**config.mk**
```make
export PLATFORM = asap7
export DESIGN_NAME = mem_arbiter_flat
export DESIGN_NICKNAME = d
export VERILOG_FILES = /design/src/rtl/mem_arbiter_if.sv /design/src/rtl/mem_arbiter.sv /design/src/flat_wrapper.sv
export SDC_FILE = /design/constraint.sdc
export NUM_CORES = 1
export LEC_CHECK = 0
export ABC_CLOCK_PERIOD_IN_PS = 845
export BUFFER_PORTS_ARGS = -buffer_cell BUFx3_ASAP7_75t_R
export CORE_UTILIZATION = 55
export CORNER = BC
export CTS_CLUSTER_DIAMETER = 5
export CTS_CLUSTER_SIZE = 40
export DETAILED_ROUTE_END_ITERATION = 16
export PLACE_DENSITY = 0.82
export SLEW_MARGIN = 20
export SYNTH_ARGS = -nofsm -noshare
export SYNTH_HDL_FRONTEND = slang
export SYNTH_SLANG_ARGS = --single-unit
```
**constraint.sdc**
```tcl
# times in ps, capacitances in fF
create_clock -name clock -period 845 [get_ports clock]
set_clock_uncertainty 15 [all_clocks]
set_input_delay 169 -clock clock [delete_from_list [all_inputs] [get_ports clock]]
set_output_delay 169 -clock clock [all_outputs]
set_load 1 [all_outputs]
```
**src/rtl/mem_arbiter_if.sv**
```systemverilog
// Shared memory-side types and the request/response bundle for mem_arbiter.
// The arbiter connects through the slave modport; the cache/memory side
// (or a testbench) drives the bundle through the master modport.
package mem_arbiter_pkg;

  typedef logic [31:0] ADDR;
  typedef logic [63:0] MEM_BLOCK;
  typedef logic [3:0]  MEM_TAG;

  typedef enum logic [1:0] {
    MEM_NONE  = 2'h0,
    MEM_LOAD  = 2'h1,
    MEM_STORE = 2'h2
  } MEM_COMMAND;

  // Block request: valid flag plus the 13-bit block tag.
  typedef struct packed {
    logic        valid;
    logic [12:0] tag;
  } I_ADDR_PACKET;

endpackage

interface mem_arbiter_if;
  import mem_arbiter_pkg::*;

  I_ADDR_PACKET icache_req_addr;
  logic         icache_req_accepted;
  I_ADDR_PACKET dcache_req_addr;
  logic         dcache_req_accepted;
  logic         dcache_wb_valid;
  I_ADDR_PACKET dcache_wb_addr;
  MEM_BLOCK     dcache_wb_data;
  logic         wb_almost_full;
  logic         wb_overflow;
  MEM_TAG       current_req_tag;
  MEM_COMMAND   proc2mem_command;
  ADDR          proc2mem_addr;
  MEM_BLOCK     proc2mem_data;
  MEM_TAG       mem2proc_transaction_tag;

  modport slave (
    input  icache_req_addr, dcache_req_addr, dcache_wb_valid, dcache_wb_addr,
           dcache_wb_data, mem2proc_transaction_tag,
    output icache_req_accepted, dcache_req_accepted, wb_almost_full, wb_overflow,
           current_req_tag, proc2mem_command, proc2mem_addr, proc2mem_data
  );

  modport master (
    output icache_req_addr, dcache_req_addr, dcache_wb_valid, dcache_wb_addr,
           dcache_wb_data, mem2proc_transaction_tag,
    input  icache_req_accepted, dcache_req_accepted, wb_almost_full, wb_overflow,
           current_req_tag, proc2mem_command, proc2mem_addr, proc2mem_data
  );

endinterface

```
**src/rtl/mem_arbiter.sv**
```systemverilog
// mem_arbiter: shares the single memory port between icache fills, dcache
// miss reads and dcache dirty writebacks. Writebacks are one-cycle pulses,
// so they are buffered in an in-order FIFO and drained when the port is free.
// A read whose block is still waiting in the FIFO (or being pushed this
// cycle) is held until that writeback has gone out, so memory never returns
// stale data.
// Optional feature: define MEM_ARB_STARVE_GUARD_EN to add the icache
// starvation counter, which promotes icache after STARVE_LIMIT denied cycles.
module mem_arbiter
  import mem_arbiter_pkg::*;
#(
  parameter int WB_DEPTH     = 4,
  parameter int STARVE_LIMIT = 8
) (
  input  logic          clock,
  input  logic          reset,
  mem_arbiter_if.slave  bus
);

  localparam int IW = $clog2(WB_DEPTH);
  localparam int CW = IW + 1;

  typedef enum logic [1:0] {
    GRANT_NONE,
    GRANT_WB,
    GRANT_ICACHE,
    GRANT_DCACHE
  } grant_t;

  logic [12:0]   wb_tag_q  [WB_DEPTH];
  logic [12:0]   wb_tag_d  [WB_DEPTH];
  MEM_BLOCK      wb_data_q [WB_DEPTH];
  MEM_BLOCK      wb_data_d [WB_DEPTH];
  logic [CW-1:0] head_q, head_d;
  logic [CW-1:0] tail_q, tail_d;
  logic [CW-1:0] count_q, count_d;
  logic          wb_overflow_q, wb_overflow_d;

  logic [WB_DEPTH-1:0] occupied;
  logic          ic_hit, dc_hit;
  logic          ic_hold, dc_hold;
  logic          ic_ready, dc_ready;
  logic          fifo_empty, fifo_full, fifo_urgent;
  logic          tag_ok, pop, push_ok;
  logic          icache_accept, dcache_accept;
  logic          starve_promote;
  grant_t        grant;
  logic [IW-1:0] head_idx, tail_idx;

  // The writeback packet carries its own valid bit, which duplicates
  // dcache_wb_valid; only the tag is meaningful here.
  logic unused_wb_addr_valid;
  assign unused_wb_addr_valid = bus.dcache_wb_addr.valid;

  assign head_idx    = head_q[IW-1:0];
  assign tail_idx    = tail_q[IW-1:0];
  assign fifo_empty  = (count_q == '0);
  assign fifo_full   = (count_q == CW'(WB_DEPTH));
  assign tag_ok      = (bus.mem2proc_transaction_tag != '0);

  function automatic logic [CW-1:0] wrap_inc(input logic [CW-1:0] p);
    return (p == CW'(WB_DEPTH - 1)) ? '0 : p + CW'(1);
  endfunction

  // Tag-compare both read requests against every live FIFO entry plus the writeback arriving this cycle.
  always_comb begin
    logic [IW-1:0] off;
    occupied = '0;
    ic_hit   = 1'b0;
    dc_hit   = 1'b0;
    off      = '0;
    for (int i = 0; i < WB_DEPTH; i++) begin
      off         = IW'(i) - head_idx;
      occupied[i] = ({1'b0, off} < count_q);
      if (occupied[i] && (wb_tag_q[i] == bus.icache_req_addr.tag)) ic_hit = 1'b1;
      if (occupied[i] && (wb_tag_q[i] == bus.dcache_req_addr.tag)) dc_hit = 1'b1;
    end
    if (bus.dcache_wb_valid && (bus.dcache_wb_addr.tag == bus.icache_req_addr.tag)) ic_hit = 1'b1;
    if (bus.dcache_wb_valid && (bus.dcache_wb_addr.tag == bus.dcache_req_addr.tag)) dc_hit = 1'b1;
  end

  assign ic_hold     = bus.icache_req_addr.valid && ic_hit;
  assign dc_hold     = bus.dcache_req_addr.valid && dc_hit;
  assign ic_ready    = bus.icache_req_addr.valid && !ic_hit;
  assign dc_ready    = bus.dcache_req_addr.valid && !dc_hit;
  assign fifo_urgent = !fifo_empty &&
                       ((count_q >= CW'(WB_DEPTH - 1)) || dc_hold || ic_hold);

`ifdef MEM_ARB_STARVE_GUARD_EN
  localparam int SW = $clog2(STARVE_LIMIT + 1);

  logic [SW-1:0] starve_q, starve_d;

  // Count consecutive cycles icache asked and was not accepted, saturating at the limit.
  always_comb begin
    starve_d = '0;
    if (bus.icache_req_addr.valid && !icache_accept) begin
      starve_d = (starve_q == SW'(STARVE_LIMIT)) ? starve_q : starve_q + SW'(1);
    end
  end

  // Starvation counter register.
  always_ff @(posedge clock) begin
    if (reset) starve_q <= '0;
    else       starve_q <= starve_d;
  end

  assign starve_promote = (starve_q == SW'(STARVE_LIMIT));
`else
  logic unused_starve_cfg;
  assign unused_starve_cfg = (STARVE_LIMIT > 0);
  assign starve_promote    = 1'b0;
`endif

  // Pick exactly one winner per cycle; nothing is granted while reset is held.
  always_comb begin
    grant = GRANT_NONE;
    if (fifo_urgent)                    grant = GRANT_WB;
    else if (starve_promote && ic_ready) grant = GRANT_ICACHE;
    else if (dc_ready)                  grant = GRANT_DCACHE;
    else if (ic_ready)                  grant = GRANT_ICACHE;
    else if (!fifo_empty)               grant = GRANT_WB;
    if (reset) grant = GRANT_NONE;
  end

  assign icache_accept = (grant == GRANT_ICACHE) && tag_ok;
  assign dcache_accept = (grant == GRANT_DCACHE) && tag_ok;
  assign pop           = (grant == GRANT_WB) && tag_ok;
  assign push_ok       = bus.dcache_wb_valid && (!fifo_full || pop);

  // Drive the memory port from the winner; data stays zero unless storing.
  always_comb begin
    bus.proc2mem_command = MEM_NONE;
    bus.proc2mem_addr    = '0;
    bus.proc2mem_data    = '0;
    unique case (grant)
      GRANT_WB: begin
        bus.proc2mem_command = MEM_STORE;
        bus.proc2mem_addr    = {16'b0, wb_tag_q[head_idx], 3'b0};
        bus.proc2mem_data    = wb_data_q[head_idx];
      end
      GRANT_ICACHE: begin
        bus.proc2mem_command = MEM_LOAD;
        bus.proc2mem_addr    = {16'b0, bus.icache_req_addr.tag, 3'b0};
      end
      GRANT_DCACHE: begin
        bus.proc2mem_command = MEM_LOAD;
        bus.proc2mem_addr    = {16'b0, bus.dcache_req_addr.tag, 3'b0};
      end
      default: begin
      end
    endcase
  end

  assign bus.icache_req_accepted = icache_accept;
  assign bus.dcache_req_accepted = dcache_accept;
  assign bus.current_req_tag     = bus.mem2proc_transaction_tag;
  assign bus.wb_almost_full      = !reset && (count_q >= CW'(WB_DEPTH - 1));
  assign bus.wb_overflow         = !reset && wb_overflow_q;

  // FIFO bookkeeping: a pop in the same cycle frees the slot a full-FIFO push needs.
  always_comb begin
    wb_tag_d      = wb_tag_q;
    wb_data_d     = wb_data_q;
    head_d        = head_q;
    tail_d        = tail_q;
    wb_overflow_d = wb_overflow_q;
    if (push_ok) begin
      wb_tag_d[tail_idx]  = bus.dcache_wb_addr.tag;
      wb_data_d[tail_idx] = bus.dcache_wb_data;
      tail_d              = wrap_inc(tail_q);
    end
    if (pop) head_d = wrap_inc(head_q);
    if (bus.dcache_wb_valid && fifo_full && !pop) wb_overflow_d = 1'b1;
    unique case ({push_ok, pop})
      2'b10:   count_d = count_q + CW'(1);
      2'b01:   count_d = count_q - CW'(1);
      default: count_d = count_q;
    endcase
  end

  // FIFO control registers; reset discards any pending writebacks.
  always_ff @(posedge clock) begin
    if (reset) begin
      head_q        <= '0;
      tail_q        <= '0;
      count_q       <= '0;
      wb_overflow_q <= 1'b0;
    end else begin
      head_q        <= head_d;
      tail_q        <= tail_d;
      count_q       <= count_d;
      wb_overflow_q <= wb_overflow_d;
    end
  end

  // FIFO storage; contents are only meaningful inside the head/count window.
  always_ff @(posedge clock) begin
    wb_tag_q  <= wb_tag_d;
    wb_data_q <= wb_data_d;
  end

endmodule

```
**src/flat_wrapper.sv**
```systemverilog
// flat-port wrapper written by rule: the top's interface ports become plain ports
module mem_arbiter_flat import mem_arbiter_pkg::*;
#(
  parameter int WB_DEPTH     = 4,
  parameter int STARVE_LIMIT = 8
)
  (clock, reset, bus_icache_req_addr, bus_dcache_req_addr, bus_dcache_wb_valid, bus_dcache_wb_addr, bus_dcache_wb_data, bus_mem2proc_transaction_tag, bus_icache_req_accepted, bus_dcache_req_accepted, bus_wb_almost_full, bus_wb_overflow, bus_current_req_tag, bus_proc2mem_command, bus_proc2mem_addr, bus_proc2mem_data);
  mem_arbiter_if bus_i ();
  input  logic clock;
  input  logic reset;
  input wire logic [$bits(bus_i.icache_req_addr)-1:0] bus_icache_req_addr;
  input wire logic [$bits(bus_i.dcache_req_addr)-1:0] bus_dcache_req_addr;
  input wire logic [$bits(bus_i.dcache_wb_valid)-1:0] bus_dcache_wb_valid;
  input wire logic [$bits(bus_i.dcache_wb_addr)-1:0] bus_dcache_wb_addr;
  input wire logic [$bits(bus_i.dcache_wb_data)-1:0] bus_dcache_wb_data;
  input wire logic [$bits(bus_i.mem2proc_transaction_tag)-1:0] bus_mem2proc_transaction_tag;
  output wire logic [$bits(bus_i.icache_req_accepted)-1:0] bus_icache_req_accepted;
  output wire logic [$bits(bus_i.dcache_req_accepted)-1:0] bus_dcache_req_accepted;
  output wire logic [$bits(bus_i.wb_almost_full)-1:0] bus_wb_almost_full;
  output wire logic [$bits(bus_i.wb_overflow)-1:0] bus_wb_overflow;
  output wire logic [$bits(bus_i.current_req_tag)-1:0] bus_current_req_tag;
  output wire logic [$bits(bus_i.proc2mem_command)-1:0] bus_proc2mem_command;
  output wire logic [$bits(bus_i.proc2mem_addr)-1:0] bus_proc2mem_addr;
  output wire logic [$bits(bus_i.proc2mem_data)-1:0] bus_proc2mem_data;
  assign bus_i.icache_req_addr = bus_icache_req_addr;
  assign bus_i.dcache_req_addr = bus_dcache_req_addr;
  assign bus_i.dcache_wb_valid = bus_dcache_wb_valid;
  assign bus_i.dcache_wb_addr = bus_dcache_wb_addr;
  assign bus_i.dcache_wb_data = bus_dcache_wb_data;
  assign bus_i.mem2proc_transaction_tag = bus_mem2proc_transaction_tag;
  assign bus_icache_req_accepted = bus_i.icache_req_accepted;
  assign bus_dcache_req_accepted = bus_i.dcache_req_accepted;
  assign bus_wb_almost_full = bus_i.wb_almost_full;
  assign bus_wb_overflow = bus_i.wb_overflow;
  assign bus_current_req_tag = bus_i.current_req_tag;
  assign bus_proc2mem_command = bus_i.proc2mem_command;
  assign bus_proc2mem_addr = bus_i.proc2mem_addr;
  assign bus_proc2mem_data = bus_i.proc2mem_data;
  mem_arbiter #(.WB_DEPTH(WB_DEPTH), .STARVE_LIMIT(STARVE_LIMIT)) u_core (.clock(clock), .reset(reset), .bus(bus_i));
endmodule
```
======== After elaboration in Yosys (flattened, before gate mapping) ========
Index checks and enable logic that the tools add are counted.
storage, ports and cells
  register bits after elaboration ......... 318
  latch bits .............................. 0
  memory bits (writable) .................. 0
  ROM bits ................................ 0
  bits of input ports ..................... 113
  word-level logic and storage cells ...... 118
  memories kept ........................... 0
operators by class
  add/subtract/negate cells ............... 8
  multiply operators ...................... 0
  div/mod/pow operators ................... 0
  magnitude comparators ................... 8
  equal/unequal tests ..................... 18
  shifts and indexed selects .............. 0
  muxes and demuxes ....................... 33
  bitwise operators ....................... 2
  reductions and logical operators ........ 37
operators by type and width
  operator                                                         number
  256-bit bitwise mux                                              1
  64-bit two-way mux                                               4
  13-bit == test                                                   10
  64-bit binary-select mux with 2-bit select                       1
  64-bit demux with 2-bit select                                   1
  52-bit bitwise mux                                               1
  16-bit case mux with 3 select lines                              1
  13-bit two-way mux                                               3
  13-bit binary-select mux with 2-bit select                       1
  13-bit demux with 2-bit select                                   1
  1-bit logical AND                                                24
  2-bit by 3-bit less-than comparator with 1-bit output            4
  1-bit two-way mux                                                11
  3-bit by 1-bit adder with 3-bit output, second input constant    3
  2-bit two-way mux                                                4
  2-bit == test, second input constant                             3
  3-bit by 2-bit == test with 1-bit output, second input constant  2
  3-bit >= comparator, second input constant                       2
  1-bit logical NOT                                                6
  3-bit two-way mux                                                2
  2-bit NOT with 3-bit output                                      2
  3-bit case mux with 2 select lines                               1
  2-bit by 1-bit == test with 1-bit output, second input constant  2
  2-bit case mux with 2 select lines                               1
  other kinds (11)                                                 15

======== Longest topological paths before layout ========
  depth in word-level cells ............... 20
  mapped depth ............................ 13
  depth with buffers taken out ............ 9

======== Least setup slack after synthesis ========
OpenSTA, ideal clock, no wires.
  kind .................................... input to output
  start point ............................. input bus_icache_req_addr[4]
  end point ............................... output bus_proc2mem_data[10]
  arrival time ............................ 403.6 ps
  data required time ...................... 661.0 ps
  path slack .............................. 257.4 ps
  cell stages on the path ................. 12
  buffers on the path ..................... 4
  path through ............................ BUFx3 XNOR2x1 OR4x1 OR4x1 OA33x2 AO21x1 AO31x2 INVx3 BUFx12f BUFx2 BUFx2 OA21x2
on the way
  cells in the longest elaborated chain, start to end .. 15
  elaborated cells between the ends (all ways) .. 26
  those cells by class .................... eq/ne (6); mux (10); reduce/logical (10)
RTL lines
  item                                          RTL line            source
  start: declaration                            flat_wrapper.sv:11  input wire logic [$bits(bus_i.icache_req_addr)-1:0] bus_icache_req_addr;
  13-bit == test                                mem_arbiter.sv:75   if (occupied[i] && (wb_tag_q[i] == bus.icache_req_addr.tag)) ic_hit = 1'b1;
  1-bit logical AND                             mem_arbiter.sv:75
  1-bit two-way mux (4 in a row)                mem_arbiter.sv:75
  1-bit two-way mux (*)                         mem_arbiter.sv:78   if (bus.dcache_wb_valid && (bus.dcache_wb_addr.tag == bus.icache_req_addr.tag)) ic_hit = 1'b1;
  1-bit logical NOT                             mem_arbiter.sv:84   assign ic_ready = bus.icache_req_addr.valid && !ic_hit;
  1-bit logical AND                             mem_arbiter.sv:84
  2-bit two-way mux                             mem_arbiter.sv:121  else if (ic_ready) grant = GRANT_ICACHE;
  2-bit two-way mux                             mem_arbiter.sv:120  else if (dc_ready) grant = GRANT_DCACHE;
  2-bit two-way mux (*)                         mem_arbiter.sv:118  if (fifo_urgent) grant = GRANT_WB;
  2-bit two-way mux (*)                         mem_arbiter.sv:123  if (reset) grant = GRANT_NONE;
  2-bit by 1-bit == test with 1-bit output (*)  mem_arbiter.sv:136  unique case (grant)
  64-bit two-way mux (*)                        mem_arbiter.sv:136
  end: declaration                              flat_wrapper.sv:24  output wire logic [$bits(bus_i.proc2mem_data)-1:0] bus_proc2mem_data;
Every way passes the cells marked *; elsewhere a longest branch is shown, timed or not.

======== Worst setup path after layout ========
  start point ............................. register u_core.head_q[0]
  end point ............................... output bus_proc2mem_data[36]
on the way
  cells in the longest elaborated chain, start to end .. 16
  elaborated cells between the ends (all ways) .. 45
  those cells by class .................... add/sub (4); order compare (4); eq/ne (1); mux (18); bitwise (1); reduce/logical (17)
RTL lines
  item                                                      RTL line                               source
  start: declaration                                        mem_arbiter.sv:34                      logic [CW-1:0] head_q, head_d;
  start signal: assignment                                  mem_arbiter.sv:185                     head_q <= '0;
  start signal: assignment                                  mem_arbiter.sv:190                     head_q <= head_d;
  1-bit by 2-bit subtractor with 2-bit output               mem_arbiter.sv:73                      off = IW'(i) - head_idx;
  2-bit by 3-bit less-than comparator with 1-bit output     mem_arbiter.sv:74                      occupied[i] = ({1'b0, off} < count_q);
  1-bit logical AND, on equally long branches               mem_arbiter.sv:75, mem_arbiter.sv:76
  1-bit two-way mux, on equally long branches (4 in a row)  mem_arbiter.sv:75, mem_arbiter.sv:76
  1-bit two-way mux, on equally long branches               mem_arbiter.sv:78, mem_arbiter.sv:79
  1-bit logical NOT or 1-bit logical AND (tied branches)    mem_arbiter.sv:84, mem_arbiter.sv:83
  1-bit logical AND or 1-bit logical OR (tied branches)     mem_arbiter.sv:84, mem_arbiter.sv:87
  2-bit two-way mux or 1-bit logical OR (tied branches)     mem_arbiter.sv:121, mem_arbiter.sv:87
  2-bit two-way mux or 1-bit logical AND (tied branches)    mem_arbiter.sv:120, mem_arbiter.sv:86
  2-bit two-way mux                                         mem_arbiter.sv:118
  2-bit two-way mux                                         mem_arbiter.sv:123
  2-bit by 1-bit == test with 1-bit output                  mem_arbiter.sv:136
  64-bit two-way mux (*)                                    mem_arbiter.sv:136
Every way passes the cells marked *; elsewhere a longest branch is shown, timed or not. The select of a mux whose other input is x is not followed.

==> results.md <==
* Fin crit period at 711 ps
* HPWL after DPL at 4270 microns
* Max stage delay cell, worst path: DFFHQNx2
* Most common flop cell mapped by yosys: DFFHQNx1
* P_sw at 980 uW
* Starting Density at 0.555
* CTS buffer count at 50
* Antenna cells at 0
* Peak VDD IR at 0.00294 V
* Max cap viols at 0
* 1st-pass router iterations at 4
* Register area at 92.2 sq um
* Final setup violation count at 0
* Worst Tran Pin Value at 258 ps
* Worst Hold Class: reg2reg
* Final hold viol count at 0
* Rel. slew slack at 0.193
* Cell area after layout at 337 sq um
* Switching share of power at 0.287
* Top area cells in the synthesized netlist: DFFHQNx1, AO211x2, OA21x2
* Wl on M2 at 2510 microns
* Gr usage total at 0.125
* Total routed wirelength at 7200 microns
* Setup TNS at 0 ps
* M4 wire len at 836 microns
* Seq cells post-synth at 316
* IO Pins at 219
* Critical Path AT at 527 ps
* Row count at 88
* Commonest cells post-synth: OA21x2, INVx1, DFFHQNx1, AO211x2, BUFx2
* Pwr Total at 3.42 mW
* Part of the power in registers at 0.342
* CP Class: reg2out
* H-tree levels at 2
* Cells after DPL at 2350
* Routed wl M3 at 3570 microns
* Sequential area share after synthesis at 0.293
* CTS tree: built
* CP Cell Sequence: INVx2 -> AO221x1 -> AND2x2 -> OA33x2 -> AO21x1 -> AO31x2 -> INVx11 -> BUFx6f -> OA21x2 -> BUFx3
* Worst-path clk slew at 9 ps
* Area growth syn-to-layout at 7.11%
* Die width at 25.9 microns
* WP data required at 661 ps
* Post-Route Utilization at 0.595
* Clock Tree Root: BUFx8
* Die area at 672 sq um
* Cell Area, Synth at 315 sq um
* Clk pwr share at 0.293
* Largest net degree at the start of global routing at 125
* Gate power share at 0.366
* Clock buffer depth at 3
* Yosys top cell area share at 0.293
* Vias in the first global route at 19871
* First-pass GRT wire length at 10800 microns
* Combined buffer and inverter count along the critical path at 4
* Synth unique cells at 42
* Power Dens Cells at 10100 mW/mm^2
* Fraction of final layout cells sized beyond drive strength 1 at 0.579
* Final worst-path cycle share at 0.841
* Leakage at 197 nW
* Clock Latency Late Sink at 79 ps
* Max incr delay on CP at 81 ps
* Fillers at 2562
* Vias at 20873
* Cell family with most CP delay: compound AO/OA/AOI/OAI gates
* Async SR Flop Fraction at 0
* # clock sinks at 316
* Element type at the critical path start: flop
* Highest Clock Rate at 1410 MHz
* Vias per cell at 8.55
* Status: complete, no violations
* Leading area contributor after synthesis: DFFHQNx1
* Top-count cell post-synth: OA21x2
* Nets at 2340
* Congestion Overflow GR at 0
* RSZ-0062 raised after global routing: no
* Setup Fix Bufs, Post-CTS at 0
* Ys Warns at 1
* Post-cts gate resize count at 0
* Hold buffer count at CTS at 0
* Wirelength per Cell at 2.95 microns
* DIE HEIGHT at 25.9 microns
* ANT nets after route at 0
* Multi-input logic area at 181 sq um
* Crit path max fanout at 74
* Gate count after technology mapping at 2189
* Max Slew Vio Count at 0
* PortBufs at 198
* Core area at 567 sq um
* Synthesized area per cell at 0.144 sq um
* GP Congestion at 0.621
* Number of DRC markers in iteration 0 at 528
* Int Pwr at 2.44 mW
* Fin cells at 2442
* Placed Area at 314 sq um
* Critical Path Sink Type: output port
* # DRC at 0
cell usage in the layout (no fill, tap or decap), drive strengths merged, types with 17 or more instances in the layout:
master  synthesis  final
NAND2         161    161
OA211         158    158
INV           321    340
AO221          17     17
OAI21          19     19
XOR2          103    103
BUF           259    293
AND4           27     27
AO211         309    309
AND3           17     17
TIELO           1     19
OA21          373    373
DFFHQN        316    316
power by group through the flow:
stage	registers (mW)	logic (mW)	clock network, mW
6_report	1.17	1.25	0.999
5_1_grt	1.18	1.29	1.02
4_1_cts	1.17	1.24	1.00
3_5_place_dp	1.18	1.24	0
3_3_place_gp	1.18	1.21	0
2_1_floorplan	1.16	1.16	0
final cells by class:
type	count	share of cell area
flip-flops and latches	316	0.273
tie cells	19	0.00246
inverters	321	0.0421
repair buffers	227	0.0610
multi-input cells	1292	0.538
clock inverters	25	0.0118
well taps	176	0.0152
clock buffers	66	0.0563
cell families after synthesis:
logic type,count (synthesis),share of synthesized area
buffers and inverters,580,0.132
XOR/XNOR,119,0.0610
adder cells (fa/ha/maj),1,0.000417
other,1,0.000139
AND/OR/NAND/NOR,262,0.0759
AO/OA/AOI/OAI,910,0.438
flip-flops,316,0.293
state kept, by name, indices dropped and copies added (netlist names):
name,flops
u_core.count_q,3
u_core.head_q,2
u_core.tail_q,2
u_core.wb_data_q,256
u_core.wb_overflow_q,1
u_core.wb_tag_q,52
metal layers:
layer	share of wire	up-vias	track usage
M7	0	-	0
M6	0	0	0
M5	0.039	2	0.0338
M4	0.12	251	0.0316
M3	0.50	1438	0.264
M2	0.35	11552	0.277
M1	-	7630	-
per-stage QoR:
step	worst slack [ps]	hold slack (ps)
finish	134	23.1
global route	117	24.3
CTS	146	22.7
detailed placement	191	22.4
global placement	192	22.2
floorplan	257	20.8
worst paths after layout:
path / end / slack (ps) / cells past startpoint / start
min: u_core.wb_overflow_q / 23 / 1 / u_core.wb_overflow_q
min reg2reg: u_core.wb_overflow_q / 23 / 1 / u_core.wb_overflow_q
max: bus_proc2mem_data[36] / 134 / 10 / u_core.head_q[0]
max reg2reg: u_core.wb_data_q[88] / 323 / 11 / u_core.head_q[0]
worst reg2reg max path, delay by kind of cell (launching register included):
kind                   cells  stage delay, ps
AOI/OAI and AO/OA          6             199
buffers and inverters      4             193
DFF                        1              81
and+or+nand+nor            1              18
Power figures use the tool's default switching activity.
